==> config.mk <==
export PLATFORM = ihp-sg13g2
export DESIGN_NAME = usrt_tx_sched
export DESIGN_NICKNAME = d
export VERILOG_FILES = /design/src/rtl/usrt_pkg.sv /design/src/rtl/rr_arbiter4.sv /design/src/rtl/usrt_tx_sched.sv
export SDC_FILE = /design/constraint.sdc
export NUM_CORES = 1
export LEC_CHECK = 0
export BUFFER_PORTS_ARGS = -buffer_cell sg13g2_buf_4
export CAP_MARGIN = 10
export CORE_MARGIN = 20
export CORE_UTILIZATION = 53
export CTS_CLUSTER_DIAMETER = 150
export DETAILED_ROUTE_END_ITERATION = 16
export GPL_TIMING_DRIVEN = 1
export PLACE_DENSITY = 0.81
export SLEW_MARGIN = 10
export SYNTH_ARGS = -nofsm -noshare
export SYNTH_HDL_FRONTEND = slang
export SYNTH_SLANG_ARGS = --single-unit
==> constraint.sdc <==
create_clock -name clk -period 1.15 [get_ports clk]
set_input_delay 0.1725 -clock clk [delete_from_list [all_inputs] [get_ports clk]]
set_output_delay 0.1725 -clock clk [all_outputs]
set_load 0.02 [all_outputs]
==> src/rtl/usrt_pkg.sv <==
// Shared types and sizes for the USRT transmit scheduler.
package usrt_pkg;

    localparam int unsigned NREQ   = 4;
    localparam int unsigned BYTE_W = 8;
    localparam int unsigned PTR_W  = 2;

    typedef enum logic [2:0] {
        S_IDLE,
        S_LEAD,
        S_ARB,
        S_LOAD,
        S_WBUSY,
        S_WDONE,
        S_TAIL
    } state_t;

    // Index of the set bit in a one-hot requester vector.
    function automatic logic [PTR_W-1:0] onehot_idx(input logic [NREQ-1:0] oh);
        logic [PTR_W-1:0] idx;
        idx = '0;
        for (int i = 0; i < NREQ; i++) begin
            if (oh[i]) idx = PTR_W'(i);
        end
        return idx;
    endfunction

    function automatic int unsigned max3(input int unsigned a, input int unsigned b,
                                         input int unsigned c);
        int unsigned m;
        m = a;
        if (b > m) m = b;
        if (c > m) m = c;
        return m;
    endfunction

endpackage

==> src/rtl/rr_arbiter4.sv <==
// Four-way round-robin picker: first requester at or after ptr, wrapping.
module rr_arbiter4
    import usrt_pkg::*;
(
    input  logic [NREQ-1:0]  req,
    input  logic [PTR_W-1:0] ptr,
    output logic [NREQ-1:0]  winner_c,
    output logic             any_c
);

    logic [PTR_W-1:0] idx;

    always_comb begin
        winner_c = '0;
        idx      = '0;
        for (int k = 0; k < NREQ; k++) begin
            idx = ptr + PTR_W'(k);
            if (req[idx] && (winner_c == '0)) winner_c[idx] = 1'b1;
        end
    end

    assign any_c = |req;

endmodule

==> src/rtl/usrt_tx_sched.sv <==
// Schedules requester bytes onto a USRT transmitter, framing each burst with RTS
// lead/tail time and watching the transmitter for a missing busy response.
module usrt_tx_sched
    import usrt_pkg::*;
#(
    parameter int unsigned RTS_LEAD = 16,
    parameter int unsigned RTS_TAIL = 4,
    parameter int unsigned BUSY_TO  = 8
) (
    input  logic                   clk,
    input  logic                   rst,
    input  logic                   en,
    input  logic [NREQ-1:0]        req,
    input  logic [NREQ*BYTE_W-1:0] req_data,
    output logic [NREQ-1:0]        gnt,
    output logic [BYTE_W-1:0]      tx_data,
    output logic                   tx_load,
    input  logic                   tx_busy,
    output logic                   RTS,
    output logic                   err
);

    localparam int unsigned CNT_MAX = max3(RTS_LEAD, RTS_TAIL, BUSY_TO);
    localparam int unsigned CNT_W   = $clog2(CNT_MAX + 1);

    state_t           state;
    logic [PTR_W-1:0] ptr;
    logic [PTR_W-1:0] win;
    logic [CNT_W-1:0] cnt;

    logic [NREQ-1:0]   arb_win_c;
    logic              arb_any_c;
    logic [PTR_W-1:0]  arb_idx_c;
    logic [BYTE_W-1:0] win_byte_c;

    rr_arbiter4 u_arb (
        .req      (req),
        .ptr      (ptr),
        .winner_c (arb_win_c),
        .any_c    (arb_any_c)
    );

    assign arb_idx_c = onehot_idx(arb_win_c);

    always_comb begin
        win_byte_c = '0;
        for (int i = 0; i < NREQ; i++) begin
            if (arb_idx_c == PTR_W'(i)) win_byte_c = req_data[i*BYTE_W +: BYTE_W];
        end
    end

    // Burst sequencer; every output is a register updated on state transitions.
    always_ff @(posedge clk or posedge rst) begin
        if (rst) begin
            state   <= S_IDLE;
            ptr     <= '0;
            win     <= '0;
            cnt     <= '0;
            RTS     <= 1'b0;
            gnt     <= '0;
            tx_load <= 1'b0;
            tx_data <= '0;
            err     <= 1'b0;
        end else begin
            case (state)
                S_IDLE: begin
                    if (en && arb_any_c) begin
                        state <= S_LEAD;
                        RTS   <= 1'b1;
                        cnt   <= '0;
                    end
                end
                S_LEAD: begin
                    if (cnt == CNT_W'(RTS_LEAD - 1)) begin
                        state <= S_ARB;
                        cnt   <= '0;
                    end else begin
                        cnt <= cnt + CNT_W'(1);
                    end
                end
                S_ARB: begin
                    // Requests may have vanished during the lead; close the burst then.
                    if (arb_any_c) begin
                        state   <= S_LOAD;
                        win     <= arb_idx_c;
                        gnt     <= arb_win_c;
                        tx_load <= 1'b1;
                        tx_data <= win_byte_c;
                    end else begin
                        state <= S_TAIL;
                        cnt   <= '0;
                    end
                end
                S_LOAD: begin
                    gnt     <= '0;
                    tx_load <= 1'b0;
                    ptr     <= win + PTR_W'(1);
                    cnt     <= CNT_W'(1);
                    state   <= S_WBUSY;
                end
                S_WBUSY: begin
                    // cnt holds cycles elapsed since the load pulse.
                    if (cnt == CNT_W'(BUSY_TO)) begin
                        err   <= 1'b0;
                        state <= S_TAIL;
                        cnt   <= '0;
                    end else if (tx_busy) begin
                        state <= S_WDONE;
                    end else begin
                        cnt <= cnt + CNT_W'(1);
                        if (cnt == CNT_W'(BUSY_TO - 1)) err <= 1'b1;
                    end
                end
                S_WDONE: begin
                    if (!tx_busy) begin
                        if (en && arb_any_c) begin
                            state <= S_ARB;
                        end else begin
                            state <= S_TAIL;
                            cnt   <= '0;
                        end
                    end
                end
                S_TAIL: begin
                    if (cnt == CNT_W'(RTS_TAIL - 1)) begin
                        state <= S_IDLE;
                        RTS   <= 1'b0;
                        cnt   <= '0;
                    end else begin
                        cnt <= cnt + CNT_W'(1);
                    end
                end
                default: state <= S_IDLE;
            endcase
        end
    end

endmodule

==> flow_summary.ini, run 1 <==
[global_route]
grt.busiest_layer = Metal2
grt_pass1_vias = 1892
grt_util_metal3_pct = 12.3
gr-total-overflow = 0
grt_use_metal2_pct = 19.2
grt_start_max_net_pins = 9
gr-usage-all-layers_pct = 7.67
use_metal4_pct = 0
grt_pass1_wl_um = 11800
antenna_found_initial = 0

[min_path]
min_from = req_data[22]
hp-class = in -> reg
holdPathEnd = tx_data[6]
hold_depth = 3

[worst_setup_path]
timing.rr.end = cnt[2]
arrival_ns = 1.17
regToRegStartpoint = state[2]
max_stage_delay_ns = 0.25
reg2reg_slack_ns = 0.04
cp_max_fo = 7
crit_chain = xor2_1, a221oi_1, nand3_1, buf_1, a21o_1, o21ai_1
cp-start-kind = flop
crit_type = reg -> reg
rr_worst_depth = 6
cpMaxStageDelayCell = dfrbpq_1
critPathRequiredTime_ns = 1.21
cp-end-kind = flop

[clock_tree]
cts_tree = built
root_buffer = buf_4
ctsHoldBuffers = 0
clock_latency_ns = 0.19
cts_buffer_depth = 2
clock-sinks = 27
h-tree-depth = 2
clkSlewWorstSetupHoldPaths_ns = 0.05
cts_inserted_buffers = 5

[placement]
gp_congestion = 0.578
portBuffers = 54
dp_cells = 312
hpwl_um = 6170

[synth]
ys_seq_elements = 27
ys_seq_area_share_pct = 41.9
synth_fp_nets = 269
syn_area_per_cell_um2 = 13.8
netlist_area_um2 = 3160
yosysUniqueCellTypes = 26
yosysWarnings = 1
synthesis.instances = 229

[floorplan]
taps = 0
core_area_um2 = 5520
die-area_um2 = 13700
core.rowCount = 19
ios = 55
die_x_um = 117
die_height_um = 117
start_util_pct = 57.2

[final_layout]
final_layout_size_suffix_gt1_share_pct = 24.7
post-route-util_pct = 78.5
nets = 365
final_cells = 324
diodes = 0
areaGrowthSynthToFinish_pct = 37.1

[sta]
rsz0062_at_grt = true
post-route-period-util_pct = 96.1
fmax_mhz = 905
hold_viol = 0
setup_viol = 0
drv_fanout = 0
layout_min_cycle_time_ns = 1.11
clock_skew_ns = 0.00303
relSlewSlack_pct = 90.3
worstMarginPinSlew_ns = 0.243
finalMaxSlewViolations = 0

[drt]
drc = 0
avgRoutedWirePerCell_um = 23.3
via_per_inst = 5.90
drtIter0Drc = 102
num_vias = 1913
wl_um = 7540
ant_nets = 0
first_pass_iters = 4

[pwr]
peakVddDrop_v = 0.0175
power_density_nw_per_um2 = 967
p_leak_nw = 106

[flow_run]
cap_violations = 0

[run_status]
status = finished clean
-- worst max path at each step --
stage	startpoint	endpoint	slack, ns	cells after the start
6_report	state[2]	cnt[2]	0.04	6
5_1_grt	state[2]	cnt[4]	-0.03	6
4_1_cts	state[1]	gnt[1]	0.02	5
3_3_place_gp	req[2]	cnt[2]	0.002	7
3_5_place_dp	req[2]	cnt[2]	-0.02	7
2_1_floorplan	req[2]	cnt[0]	0.11	6
-- power by group --
group | switching, mW | internal, mW
clock network | 0.180 | 0.163
registers | 0.206 | 1.77
logic | 0.972 | 0.891
-- sequential cells by signal, summed over array words and instances, names as in the netlist --
register	cells
state	3
RTS	1
err	1
tx_load	1
tx_data	8
ptr	2
win	2
cnt	5
gnt	4
-- synth_stat cells --
master    number  area (µm²)
xnor2_1        1        14.5
nand2_2        2        21.8
o21ai_1       22         200
a21o_1         3        38.1
a221oi_1      10         145
and3_1         1        12.7
nor2_1        14         102
nor4_1         2        21.8
nor3_1        10        90.7
buf_2          4        36.3
a21oi_1       28         254
nand2_1       13        94.3
buf_1          6        43.5
nand2b_2       1        14.5
xor2_1         1        14.5
mux2_1         3        54.4
a22oi_1       19         206
nor2b_1        5        45.4
inv_1         33         180
nand3_1        5        45.4
buf_4          2        29.0
nand2b_1       9        81.6
dfrbpq_1      27        1320
or2_1          3        27.2
or4_1          3        43.5
and2_1         2        18.1
-- routing by layer --
metal | up-vias | share of wire (%) | routed length (µm)
Metal5 | - | 0 | 0
Metal3 | 36 | 44 | 3290
Metal2 | 861 | 54 | 4050
Metal1 | 1016 | - | -
Metal4 | 0 | 2.6 | 196
-- worst max-delay path: cells and delay by family, from the launching register on --
family	cells	cell delay, ns
xor gates and xnor gates	1	0.12
AOI/OAI and AO/OA	3	0.25
buffers and inverters	1	0.13
DFF	1	0.25
and+or+nand+nor	1	0.23
-- cell families (layout without fill, tap and decap cells) --
kind of cell | count (synthesis) | count (layout) | share of synthesized area [%]
AO/OA/AOI/OAI | 82 | 82 | 26.7
multiplexers | 3 | 3 | 1.72
XOR/XNOR | 2 | 2 | 0.920
flip-flops | 27 | 27 | 41.9
buffers and inverters | 45 | 140 | 9.14
AND/OR/NAND/NOR | 70 | 70 | 19.6
-- layout by cell type, fill, tap and decap left out, types with 8 or more instances in the layout --
cell,count
buf_1,34
nor2_1,14
inv_1,34
nand2_1,13
buf_2,10
a22oi_1,19
dfrbpq_1,24
buf_4,60
a21oi_1,28
a221oi_1,10
nand2b_1,8
nor3_1,9
o21ai_1,22
-- area by class of cell --
cell class / instances / area [µm²]
inverter: 33 / 180
fill: 244 / 1190
clock inverter: 1 / 5.44
timing repair buffer: 101 / 1180
clock buffer: 5 / 72.6
sequential: 27 / 1330
multi-input combinational: 157 / 1560
-- per-stage QoR --
step                area (µm²)  TNS [ns]  worst slack, ns  hold WS [ns]  power, mW
floorplan                 3160         0            0.110         0.278       3.01
global placement          4180         0          0.00165         0.278       3.73
detailed placement        4180   -0.0958          -0.0182         0.288       3.77
CTS                       4260         0           0.0176         0.174       4.11
global route              4330    -0.150          -0.0348         0.173       4.44
finish                    4330         0           0.0449         0.181       4.19
-- timing repair --
action                     in CTS  in global routing
setup endpoints to repair       0                 19
gates resized for setup         0                  7
setup buffers                   0                  6
(Power assumes the default switching activity.)
==> run 2: changes to the inputs <==
--- a/config.mk
+++ b/config.mk
@@ -12,6 +12,7 @@
 export CTS_CLUSTER_DIAMETER = 150
 export DETAILED_ROUTE_END_ITERATION = 16
 export GPL_TIMING_DRIVEN = 1
+export MAX_ROUTING_LAYER = Metal4
 export PLACE_DENSITY = 0.81
 export SLEW_MARGIN = 10
 export SYNTH_ARGS = -nofsm -noshare
==> flow_summary.ini, run 2 (synthesis results as in run 1) <==
[sta]
worstMarginPinSlew_ns = 0.225
finalMaxSlewViolations = 0
setup_ws_ns = 0.0463
drv_fanout = 0
hold_viol = 0
relSlewSlack_pct = 91.0
setup_viol = 0
setup_tns_ns = 0
layout_min_cycle_time_ns = 1.10
fmax_mhz = 906
rsz0062_at_grt = true
post-route-period-util_pct = 96.0
clock_skew_ns = 0.00425

[pwr]
combPwrFrac_pct = 44.5
totalPowerFinal_mw = 4.19
p_int_mw = 2.83
peakVddDrop_v = 0.0177
p_seq_share_pct = 47.2
clockPowerShare_pct = 8.3
p_switching_mw = 1.36
power_density_nw_per_um2 = 968
sw_frac_of_total_pct = 32.5
p_leak_nw = 106

[worst_setup_path]
crit_type = reg -> reg
critPathRequiredTime_ns = 1.21
cpMaxStageDelayCell = dfrbpq_1
cp-start-kind = flop
critPathLaunch = state[2]
endpoint = cnt[2]
max_stage_delay_ns = 0.25
reg2reg_slack_ns = 0.05
worstSetupPathDepth = 6
cp-end-kind = flop
timing.rr.end = cnt[2]
cp_max_fo = 7
critPathBufInv = 1
cp_top_family = flip-flops
crit_chain = xor2_1, a221oi_1, nand3_1, buf_1, a21o_1, o21ai_1
rr_worst_depth = 6
arrival_ns = 1.17
regToRegStartpoint = state[2]

[placement]
hpwl_um = 6170
post-place-ws_ns = -0.0182
placed_area_um2 = 4180
portBuffers = 54
gp_congestion = 0.722

[drt]
first_pass_iters = 4
avgRoutedWirePerCell_um = 23.2
num_vias = 1901
drc = 0
drtIter0Drc = 83
ant_nets = 0
via_per_inst = 5.87
wl_um = 7510

[floorplan]
taps = 0
die_height_um = 117
die-area_um2 = 13700
start_util_pct = 57.2
core_area_um2 = 5520
die_x_um = 117
core.rowCount = 19
ios = 55

[final_layout]
post-route-util_pct = 78.5
diodes = 0
largest_reg_flops = 8
reg_top3 = tx_data (8), cnt (5), gnt (4)
stdcell_area_um2 = 4330
nets = 365
final_layout_size_suffix_gt1_share_pct = 24.7
final_cell_mix = buf_4 (60), inv_1 (34), buf_1 (34)
areaGrowthSynthToFinish_pct = 37.1
regMostFlops = tx_data
layout_commonest_cell = buf_4

[global_route]
grt_pass1_vias = 1908
gr-usage-all-layers_pct = 10.7
grt_pass1_wl_um = 11800
grt_start_max_net_pins = 9
gr-total-overflow = 0
antenna_found_initial = 0

[min_path]
hp-class = in -> reg

[clock_tree]
cts_buffer_depth = 2
h-tree-depth = 2
root_buffer = buf_4
cts_inserted_buffers = 5
cts_tree = built
clkSlewWorstSetupHoldPaths_ns = 0.05
clock_latency_ns = 0.19
clock-sinks = 27

[flow_run]
cap_violations = 0

[run_status]
status = finished clean
## run 2: cell counts in the layout (fill, tap and decap cells not counted)
Identical to the previous run, type by type.
## run 2: area by class of cell
class,instances,area [µm²]
Timing Repair Buffer,101,1180
Sequential cell,27,1330
Inverter,33,180
Fill cell,244,1190
Clock buffer,5,72.6
Clock inverter,1,5.44
Multi-Input combinational cell,157,1560
## run 2: power groups by stage
stage / Combinational (mW) / Clock (mW) / Sequential [mW]
after CTS: 1.79 / 0.353 / 1.97
after floorplan: 0.988 / 0 / 2.03
final: 1.86 / 0.346 / 1.98
after detailed placement: 1.78 / 0 / 1.98
after global placement: 1.75 / 0 / 1.98
after global routing: 2.05 / 0.383 / 2.01
## run 2: worst min-delay path by stage
stage / from / end / slack, ns / depth (start not counted)
floorplan: req[0] / gnt[0] / 0.28 / 2
global placement: tx_load / tx_load / 0.28 / 2
detailed placement: err / err / 0.29 / 2
CTS: req_data[17] / tx_data[1] / 0.17 / 3
global route: req_data[17] / tx_data[1] / 0.17 / 3
finish: req_data[17] / tx_data[1] / 0.18 / 3
## run 2: layer usage
metal   routed length [µm]  GRT usage (%)  share of wire [%]  up-vias
Metal4                 121              0                1.6        0
Metal1                   -              -                  -     1016
Metal2                4110           19.2                 55      859
Metal5                   0              -                  0        -
Metal3                3280           12.3                 44       26
## run 2: per-stage QoR
| stage | hold WS (ns) | instances |
|---|---|---|
| floorplan | 0.278 | 229 |
| global placement | 0.278 | 312 |
| detailed placement | 0.288 | 312 |
| CTS | 0.174 | 318 |
| global route | 0.173 | 324 |
| finish | 0.181 | 324 |
## run 2: timing repair
| action | in CTS | in global routing |
|---|---|---|
| setup buffers | 0 | 6 |
| setup endpoints to repair | 0 | 19 |
| hold buffers | 0 | 0 |
| resized for setup | 0 | 7 |
## run 2: worst reg2reg max path, delay by kind of cell, from the launching register on
family / cells / stage delay [ns]
DFF: 1 / 0.25
AOI/OAI and AO/OA: 3 / 0.25
and+or+nand+nor: 1 / 0.22
xor gates and xnor gates: 1 / 0.13
buffers and inverters: 1 / 0.13
==> run 3: changes to the inputs <==
--- a/config.mk
+++ b/config.mk
@@ -8,12 +8,12 @@
 export BUFFER_PORTS_ARGS = -buffer_cell sg13g2_buf_4
 export CAP_MARGIN = 10
 export CORE_MARGIN = 20
-export CORE_UTILIZATION = 53
+export CORE_UTILIZATION = 48
 export CTS_CLUSTER_DIAMETER = 150
 export DETAILED_ROUTE_END_ITERATION = 16
 export GPL_TIMING_DRIVEN = 1
 export MAX_ROUTING_LAYER = Metal4
-export PLACE_DENSITY = 0.81
+export PLACE_DENSITY = 0.77
 export SLEW_MARGIN = 10
 export SYNTH_ARGS = -nofsm -noshare
 export SYNTH_HDL_FRONTEND = slang
==> constraint.sdc (replaced) <==
create_clock -name clk -period 0.9 [get_ports clk]
set_input_delay 0.135 -clock clk [delete_from_list [all_inputs] [get_ports clk]]
set_output_delay 0.135 -clock clk [all_outputs]
set_load 0.02 [all_outputs]
==> flow_summary.ini, run 3 (synthesis results as in run 1) <==
[drt]
wl_um = 9150
ant_nets = 0
wl_metal2_um = 5210
num_vias = 2181
wl_metal3_um = 3640
wl_metal4_um = 297
avgRoutedWirePerCell_um = 24.7
first_pass_iters = 4
drtIter0Drc = 139
via_per_inst = 5.89
drc = 0

[floorplan]
die_height_um = 121
taps = 0
core.rowCount = 20
ios = 55
die_x_um = 121
die-area_um2 = 14700
core_area_um2 = 6100
start_util_pct = 51.8

[global_route]
antenna_found_initial = 0
grt_use_metal2_pct = 22.1
grt.busiest_layer = Metal2
grt_start_max_net_pins = 9
use_metal4_pct = 0
grt_pass1_vias = 2219
grt_util_metal3_pct = 12.3
grt_pass1_wl_um = 13500
gr-usage-all-layers_pct = 11.6
gr-total-overflow = 0

[pwr]
p_leak_nw = 113
power_density_nw_per_um2 = 1270
totalPowerFinal_mw = 6.51
peakVddDrop_v = 0.0115

[clock_tree]
clkSlewWorstSetupHoldPaths_ns = 0.05
h-tree-depth = 2
cts_tree = built
ctsHoldBuffers = 0
root_buffer = buf_4
clock_latency_ns = 0.20
clock-sinks = 27
cts_inserted_buffers = 5
cts_buffer_depth = 2

[final_layout]
final_cells = 370
layout_commonest_cell = buf_4
largest_reg_flops = 8
diodes = 0
reg_top3 = tx_data (8), cnt (5), gnt (4)
seqCellArea_um2 = 1340
regMostFlops = tx_data
multi_input_area_um2 = 1740
post-route-util_pct = 83.8
nets = 409
areaGrowthSynthToFinish_pct = 61.9
final_cell_mix = buf_4 (63), buf_1 (54), inv_1 (34)
final_layout_size_suffix_gt1_share_pct = 39.5
n_fill_cell = 221

[sta]
fmax_mhz = 891
clock_skew_ns = 0.00358
worstMarginPinSlew_ns = 0.183
relSlewSlack_pct = 92.7
finalMaxSlewViolations = 0
rsz0062_at_grt = true
hold_viol = 0
setup_viol = 24
layout_min_cycle_time_ns = 1.12
post-route-period-util_pct = 125
drv_fanout = 0
setup_ws_ns = -0.222

[worst_setup_path]
max_stage_delay_ns = 0.22
critPathRequiredTime_ns = 0.98
cp-end-kind = flop
cp-start-kind = flop
cpMaxStageDelayCell = dfrbpq_2
crit_chain = buf_1, nand2b_2, nor3_2, buf_2, a22oi_1, a21o_1, o21ai_1
arrival_ns = 1.20
crit_type = reg -> reg
cp_max_fo = 7

[flow_run]
cap_violations = 0

[placement]
portBuffers = 54
hpwl_um = 6650
gp_congestion = 0.606
dp_cells = 343

[run_status]
violations = negative setup slack
status = complete, but fails checks

[min_path]
hp-class = in -> reg
run 3: cell count changes in the layout (fill, tap and decap cells not counted), sizes merged:
cell / previous run / this run
buf: 106 / 152
run 3: final timing paths:
check / from / endpoint / slack, ns / cells past startpoint
max: state[0] / cnt[2] / -0.22 / 7
min: req_data[17] / tx_data[1] / 0.12 / 3
max in group asynchronous: rst / state[0] / 0.43 / 3
min in group asynchronous: rst / cnt[1] / 0.25 / 2
max reg2reg: state[0] / cnt[2] / -0.22 / 7
min reg2reg: gnt[0] / gnt[0] / 0.30 / 2
run 3: metrics by stage:
stage / hold WS [ns] / cell area [µm²] / setup slack (ns) / setup TNS (ns)
final: 0.124 / 5110 / -0.222 / -2.52
after floorplan: 0.240 / 3240 / -0.108 / -0.422
after global placement: 0.277 / 4500 / -0.182 / -3.21
after CTS: 0.117 / 4880 / -0.158 / -1.55
after global routing: 0.115 / 5110 / -0.284 / -4.07
after detailed placement: 0.281 / 4500 / -0.215 / -3.64
run 3: critical path, delay by kind of cell (launching register included):
| kind | cells | cell delay (ns) |
|---|---|---|
| buf+inv | 2 | 0.22 |
| compound gates | 3 | 0.25 |
| simple gates | 2 | 0.30 |
| flops | 1 | 0.22 |
run 3: timing repair:
action | CTS | global route
pin swaps | 30 | 16
cloned | 0 | 0
setup buffers | 13 | 10
resized for setup | 36 | 31
setup endpoints to repair | 27 | 27
run 3: area by class of cell:
| class | count | area share (%) |
|---|---|---|
| Clock inverter | 1 | 0.106 |
| Sequential cell | 27 | 26.2 |
| Multi-Input combinational cell | 157 | 34.0 |
| Clock buffer | 7 | 1.70 |
| Timing Repair Buffer | 145 | 34.5 |
| Inverter | 33 | 3.51 |
run 3: routing by layer:
layer | up-vias | part of all wire [%]
Metal1 | 1107 | -
Metal2 | 1018 | 57
Metal3 | 56 | 40
Metal4 | 0 | 3.2
Metal5 | - | 0
run 3: report_power, final:
group          total, mW  switching, mW  internal, mW
clock              0.523          0.288         0.235
sequential          2.52          0.237          2.28
combinational       3.47           1.62          1.85
total               6.51           2.15          4.36
